===== config.mk =====
export PLATFORM = ihp-sg13g2
export DESIGN_NAME = in_fifo_device
export DESIGN_NICKNAME = d
export VERILOG_FILES = /design/src/rtl/in_fifo_device.sv
export SDC_FILE = /design/constraint.sdc
export NUM_CORES = 1
export LEC_CHECK = 0
export ABC_AREA = 1
export BUFFER_PORTS_ARGS = -buffer_cell sg13g2_buf_2
export CAP_MARGIN = 5
export CORE_MARGIN = 17
export CORE_UTILIZATION = 41
export CTS_BUF_LIST = sg13g2_buf_2
export DETAILED_ROUTE_END_ITERATION = 8
export GPL_TIMING_DRIVEN = 1
export SYNTH_ARGS = -nofsm -noshare
export SYNTH_HDL_FRONTEND = slang
export SYNTH_SLANG_ARGS = --single-unit

===== constraint.sdc =====
create_clock -name clk -period 3.1 [get_ports clk]
set_input_delay 0.155 -clock clk [delete_from_list [all_inputs] [get_ports clk]]
set_output_delay 0.155 -clock clk [all_outputs]
set_load 0.03 [all_outputs]

===== src/rtl/in_fifo_device.sv =====
// Buffered input peripheral: producer valid/ready into a DEPTH x 32 FIFO, drained by bridge reads, level irq.
// Optional THRESH register at addr 3 when IN_FIFO_THRESH_EN is defined; otherwise irq fires on non-empty.
module in_fifo_device #(
    parameter int DEPTH = 8,
    parameter int AW    = 3
) (
    input  logic        clk,
    input  logic        rst,
    input  logic [31:0] ext_data,
    input  logic        ext_valid,
    output logic        ext_ready,
    input  logic [1:0]  addr,
    input  logic        rd_en,
    input  logic        we,
    input  logic [31:0] wdata,
    output logic [31:0] rdata,
    output logic        irq
);

    localparam logic [AW:0]   DEPTH_C = (AW+1)'(DEPTH);
    localparam logic [AW:0]   ONE_C   = (AW+1)'(1);
    localparam logic [AW-1:0] PTR_INC = AW'(1);

    logic [31:0]   mem_r [DEPTH];
    logic [AW-1:0] head_r;
    logic [AW-1:0] tail_r;
    logic [AW:0]   count_r;
    logic          irq_en_r;
    logic          irq_r;

    logic          empty_s;
    logic          full_s;
    logic          push_s;
    logic          pop_s;
    logic          flush_s;
    logic          irq_en_next_s;
    logic [AW:0]   count_next_s;
    logic [AW:0]   thr_s;
    logic          unused_s;

    assign empty_s   = (count_r == {(AW+1){1'b0}});
    assign full_s    = (count_r == DEPTH_C);
    assign ext_ready = !full_s;
    assign push_s    = ext_valid && !full_s;
    assign pop_s     = rd_en && (addr == 2'd0) && !empty_s;
    assign flush_s   = we && (addr == 2'd2) && wdata[1];
    assign irq       = irq_r;
    assign unused_s  = ^wdata;

`ifdef IN_FIFO_THRESH_EN
    logic [AW:0] thresh_r;
    logic [AW:0] thresh_next_s;

    // Threshold written from the bridge; zero behaves as one.
    always_comb begin
        thresh_next_s = thresh_r;
        if (we && (addr == 2'd3)) begin
            thresh_next_s = wdata[AW:0];
        end else begin
            thresh_next_s = thresh_r;
        end
        thr_s = (thresh_next_s == {(AW+1){1'b0}}) ? ONE_C : thresh_next_s;
    end

    // Threshold register.
    always_ff @(posedge clk or negedge rst) begin
        if (!rst) begin
            thresh_r <= ONE_C;
        end else begin
            thresh_r <= thresh_next_s;
        end
    end
`else
    assign thr_s = ONE_C;
`endif

    // Post-update occupancy and interrupt enable; flush overrides any same-cycle push or pop.
    always_comb begin
        count_next_s  = count_r;
        irq_en_next_s = irq_en_r;
        if (flush_s) begin
            count_next_s = {(AW+1){1'b0}};
        end else begin
            case ({push_s, pop_s})
                2'b10:   count_next_s = count_r + ONE_C;
                2'b01:   count_next_s = count_r - ONE_C;
                default: count_next_s = count_r;
            endcase
        end
        if (we && (addr == 2'd2)) begin
            irq_en_next_s = wdata[0];
        end else begin
            irq_en_next_s = irq_en_r;
        end
    end

    // Pointers, count, enable and the registered interrupt level.
    always_ff @(posedge clk or negedge rst) begin
        if (!rst) begin
            head_r   <= {AW{1'b0}};
            tail_r   <= {AW{1'b0}};
            count_r  <= {(AW+1){1'b0}};
            irq_en_r <= 1'b0;
            irq_r    <= 1'b0;
        end else begin
            if (flush_s) begin
                head_r <= {AW{1'b0}};
                tail_r <= {AW{1'b0}};
            end else begin
                if (push_s) tail_r <= tail_r + PTR_INC;
                if (pop_s)  head_r <= head_r + PTR_INC;
            end
            count_r  <= count_next_s;
            irq_en_r <= irq_en_next_s;
            irq_r    <= irq_en_next_s && (count_next_s >= thr_s);
        end
    end

    // Storage array; contents need no reset since the pointers gate visibility.
    always_ff @(posedge clk) begin
        if (push_s && !flush_s) begin
            mem_r[tail_r] <= ext_data;
        end
    end

    // Register read mux.
    always_comb begin
        rdata = 32'd0;
        case (addr)
            2'd0: rdata = empty_s ? 32'd0 : mem_r[head_r];
            2'd1: begin
                rdata[AW:0] = count_r;
                rdata[16]   = empty_s;
                rdata[17]   = full_s;
            end
            2'd2: rdata[0] = irq_en_r;
`ifdef IN_FIFO_THRESH_EN
            2'd3: rdata[AW:0] = thresh_r;
`else
            2'd3: rdata = 32'd0;
`endif
            default: rdata = 32'd0;
        endcase
    end

endmodule


==> impl_metrics.env <==
export IMPL_avgSynthCellArea_sq_um=17.00
export IMPL_drv_fanout=1
export IMPL_grt_pass1_wl_um=70270
export IMPL_ys_seq_elements=268
export IMPL_drtPass1Iterations=5
export IMPL_hold_viol_final=0
export IMPL_cp_top_family="buffers and inverters"
export IMPL_io_pins=105
export IMPL_n_antenna_cell=0
export IMPL_startpoint="head_r[0]$_DFFE_PN0P_"
export IMPL_core_area_sq_mm=0.05738
export IMPL_drc=0
export IMPL_rsz0062_at_grt="no"
export IMPL_slowest_stage="nor2_1"
export IMPL_path_common_cell="buf_1"
export IMPL_rr_worst_depth=12
export IMPL_rrSetupSlack_ns=1.31
export IMPL_maxCapViolCount=0
export IMPL_cts_tree="done"
export IMPL_vdd_drop_max_v=0.02388
export IMPL_tap_cells=0
export IMPL_post_route_min_period_ns=2.366
export IMPL_grt_pass1_vias=10938
export IMPL_gr_usage_metal2_pct=17.82
export IMPL_yosys_warnings=1
export IMPL_synth_most_common_cell="nand2_1"
export IMPL_pre_cts_ws_ns=1.184
export IMPL_final_cells=1922
export IMPL_netlist_area_leader_share_pct=54.95
export IMPL_cp_arrival_ns=2.21
export IMPL_cts_num_sinks=268
export IMPL_clock_skew_ns=0.01929
export IMPL_rows=63
export IMPL_worstHoldStart="we"
export IMPL_drive_gt1_share_pct=9.573
export IMPL_path_depth=9
export IMPL_gp_congestion=0.4632
export IMPL_cts_made_buffers=80
export IMPL_yosys_top_cells_area="dfrbpq_1 55%, o21ai_1 10%, nand2_1 9.2%, nand3_1 5.5%, nand2b_1 4.9%"
export IMPL_tns_ns=0
export IMPL_endpoint="rdata[7]"
export IMPL_max_stage_delay_ns=0.27
export IMPL_antenna_found_initial=1
export IMPL_grt_busiest_layer="Metal2"
export IMPL_pwr_density_cell_mw_per_mm2=436.8
export IMPL_vias=10540
export IMPL_worst_pin_slew_ns=0.3199
export IMPL_violations="max-fanout violations"
export IMPL_cts_root_buf="buf_2"
export IMPL_p_leak_nw=2002
export IMPL_syn_inst=1406
export IMPL_initial_core_util_pct=41.64
export IMPL_die_w_um=275.4
export IMPL_dp_cells=1768
export IMPL_end_kind="output port"
export IMPL_overflow=0
export IMPL_drt_iter0_drc=446
export IMPL_finalHoldWorstSlack_ns=0.08789
export IMPL_path_cells="buf_1, nor2_1, buf_1, buf_2, buf_1, a22oi_1, nand3_1, and3_1, buf_2"
export IMPL_synthTopCellsByCount="304 x nand2_1, 268 x dfrbpq_1, 265 x o21ai_1, 144 x nand3_1, 129 x nand2b_1"
export IMPL_portBuffers=74
export IMPL_crit_buf_inv=5
export IMPL_worst_path_max_fanout=8
export IMPL_grtUsageTotal_pct=7.675
export IMPL_clock_latency_ns=0.49
export IMPL_use_metal3_pct=13.26
export IMPL_worstSetupPathType="flop to output port"
export IMPL_synth_cell_types=25
export IMPL_metal4_usage_pct=0.05108
export IMPL_synth_ff_type="dfrbpq_1"
export IMPL_setup_slack_ns=0.7342
export IMPL_synthToLayoutAreaGrowth_pct=13.28
export IMPL_routed_via_density=5.484
export IMPL_cts_max_level=4
export IMPL_outcome="complete, but fails checks"
export IMPL_wl_um=44640
export IMPL_startpoint_type="flop"
export IMPL_seq_area_frac_synth_pct=54.95
export IMPL_die_area_sq_mm=0.07585
export IMPL_dieHeight_um=275.4
export IMPL_hpwl_um=32230
export IMPL_hold_class="input port to flop"
export IMPL_maxSlewViolCount=0
export IMPL_ctsResizeCount=0
export IMPL_required_ns=2.94
export IMPL_clockBufferDepth=3
export IMPL_setup_viol=0
export IMPL_antenna_left=0
export IMPL_wire_per_inst_um=23.23
export IMPL_post_route_period_util_pct=76.32
export IMPL_synth_top_cell_by_area="dfrbpq_1"
export IMPL_fmax_ghz=0.4227
export IMPL_finalNetCount=1962
export IMPL_syn_area_sq_mm=0.02390
export IMPL_clkSlewWorstSetupHoldPaths_ns=0.05
export IMPL_slew_headroom_pct=87.24
export IMPL_reg2reg_from="count_r[0]$_DFF_PN0_"
export IMPL_grt_max_degree=17
export IMPL_rr_endpoint="mem_r[5][12]$_DFFE_PP_"
## routing by layer
metal | vias to the layer above | routed length [um]
Metal1 | 5633 | -
Metal2 | 4747 | 23070
Metal3 | 152 | 20660
Metal4 | 8 | 865
Metal5 | - | 40
## kinds of logic (layout without fill, tap and decap cells)
logic type             count (synthesis)  after routing  share of synthesized area, %
other                                  1            256                       0.03037
AO/OA/AOI/OAI                        336            336                         13.06
buffers and inverters                158            419                         9.332
AND/OR/NAND/NOR                      643            643                         22.63
flip-flops                           268            268                         54.95
## metrics by stage
stage | utilization, % | area [sq um] | power, mW
2_1_floorplan | - | 25750 | 9.754
3_3_place_gp | 44.41 | 25480 | 10.33
3_5_place_dp | 44.41 | 25480 | 10.44
4_1_cts | 46.72 | 26810 | 11.83
5_1_grt | 47.17 | 27070 | 12.53
6_report | 47.17 | 27070 | 11.82
## layout make-up
class,count,area [sq um]
fillers,3471,30310
flip-flops and latches,268,13130
multi-input cells,979,8529
repair buffers,252,2341
tie cells,256,1858
clock buffers,81,734.8
inverters,54,295.7
clock inverters,32,181.4
## power breakdown
group	switching (mW)	internal [mW]
Clock	0.867	0.546
Sequential	0.496	6.74
Combinational	1.89	1.28
Total	3.25	8.57
## tightest hold or removal path: cells and delay by family
kind / cells / cell delay (ns)
buf+inv: 1 / 0.06
simple gates: 3 / 0.26
## worst min path at each step
| stage | endpoint | slack, ns | cells after the start |
|---|---|---|---|
| 3_5_place_dp | mem_r[4][11]$_DFFE_PP_ | 0.28 | 2 |
| 3_3_place_gp | mem_r[0][28]$_DFFE_PP_ | 0.28 | 2 |
| 6_report | tail_r[0]$_DFFE_PN0P_ | 0.09 | 4 |
| 4_1_cts | mem_r[4][12]$_DFFE_PP_ | 0.0004 | 3 |
| 5_1_grt | tail_r[0]$_DFFE_PN0P_ | 0.04 | 4 |
| 2_1_floorplan | count_r[0]$_DFF_PN0_ | 0.25 | 0 |
## registers in the layout (all words and copies together) (netlist names)
signal / flops
irq_en_r: 1
mem_r: 256
head_r: 3
count_r: 4
tail_r: 3
irq: 1
## timing repair
item                                    in CTS  in global routing
hold buffers                                25                 16
setup buffers                                0                  0
endpoints found under the setup margin       0                  0
endpoints found under the hold margin      102                 81
## layout by cell type (no fill, tap or decap), drive strengths merged
master         n
dfrbpq       268
nor3           5
inv           86
a21oi         36
nand2b       129
nor2          17
nand2        317
nor2b          4
dlygate4sd3   41
and3          26
o21ai        265
buf          292
a22oi         35
nand4          1
nand3        144
tiehi        256
Power figures use the tool's default switching activity.
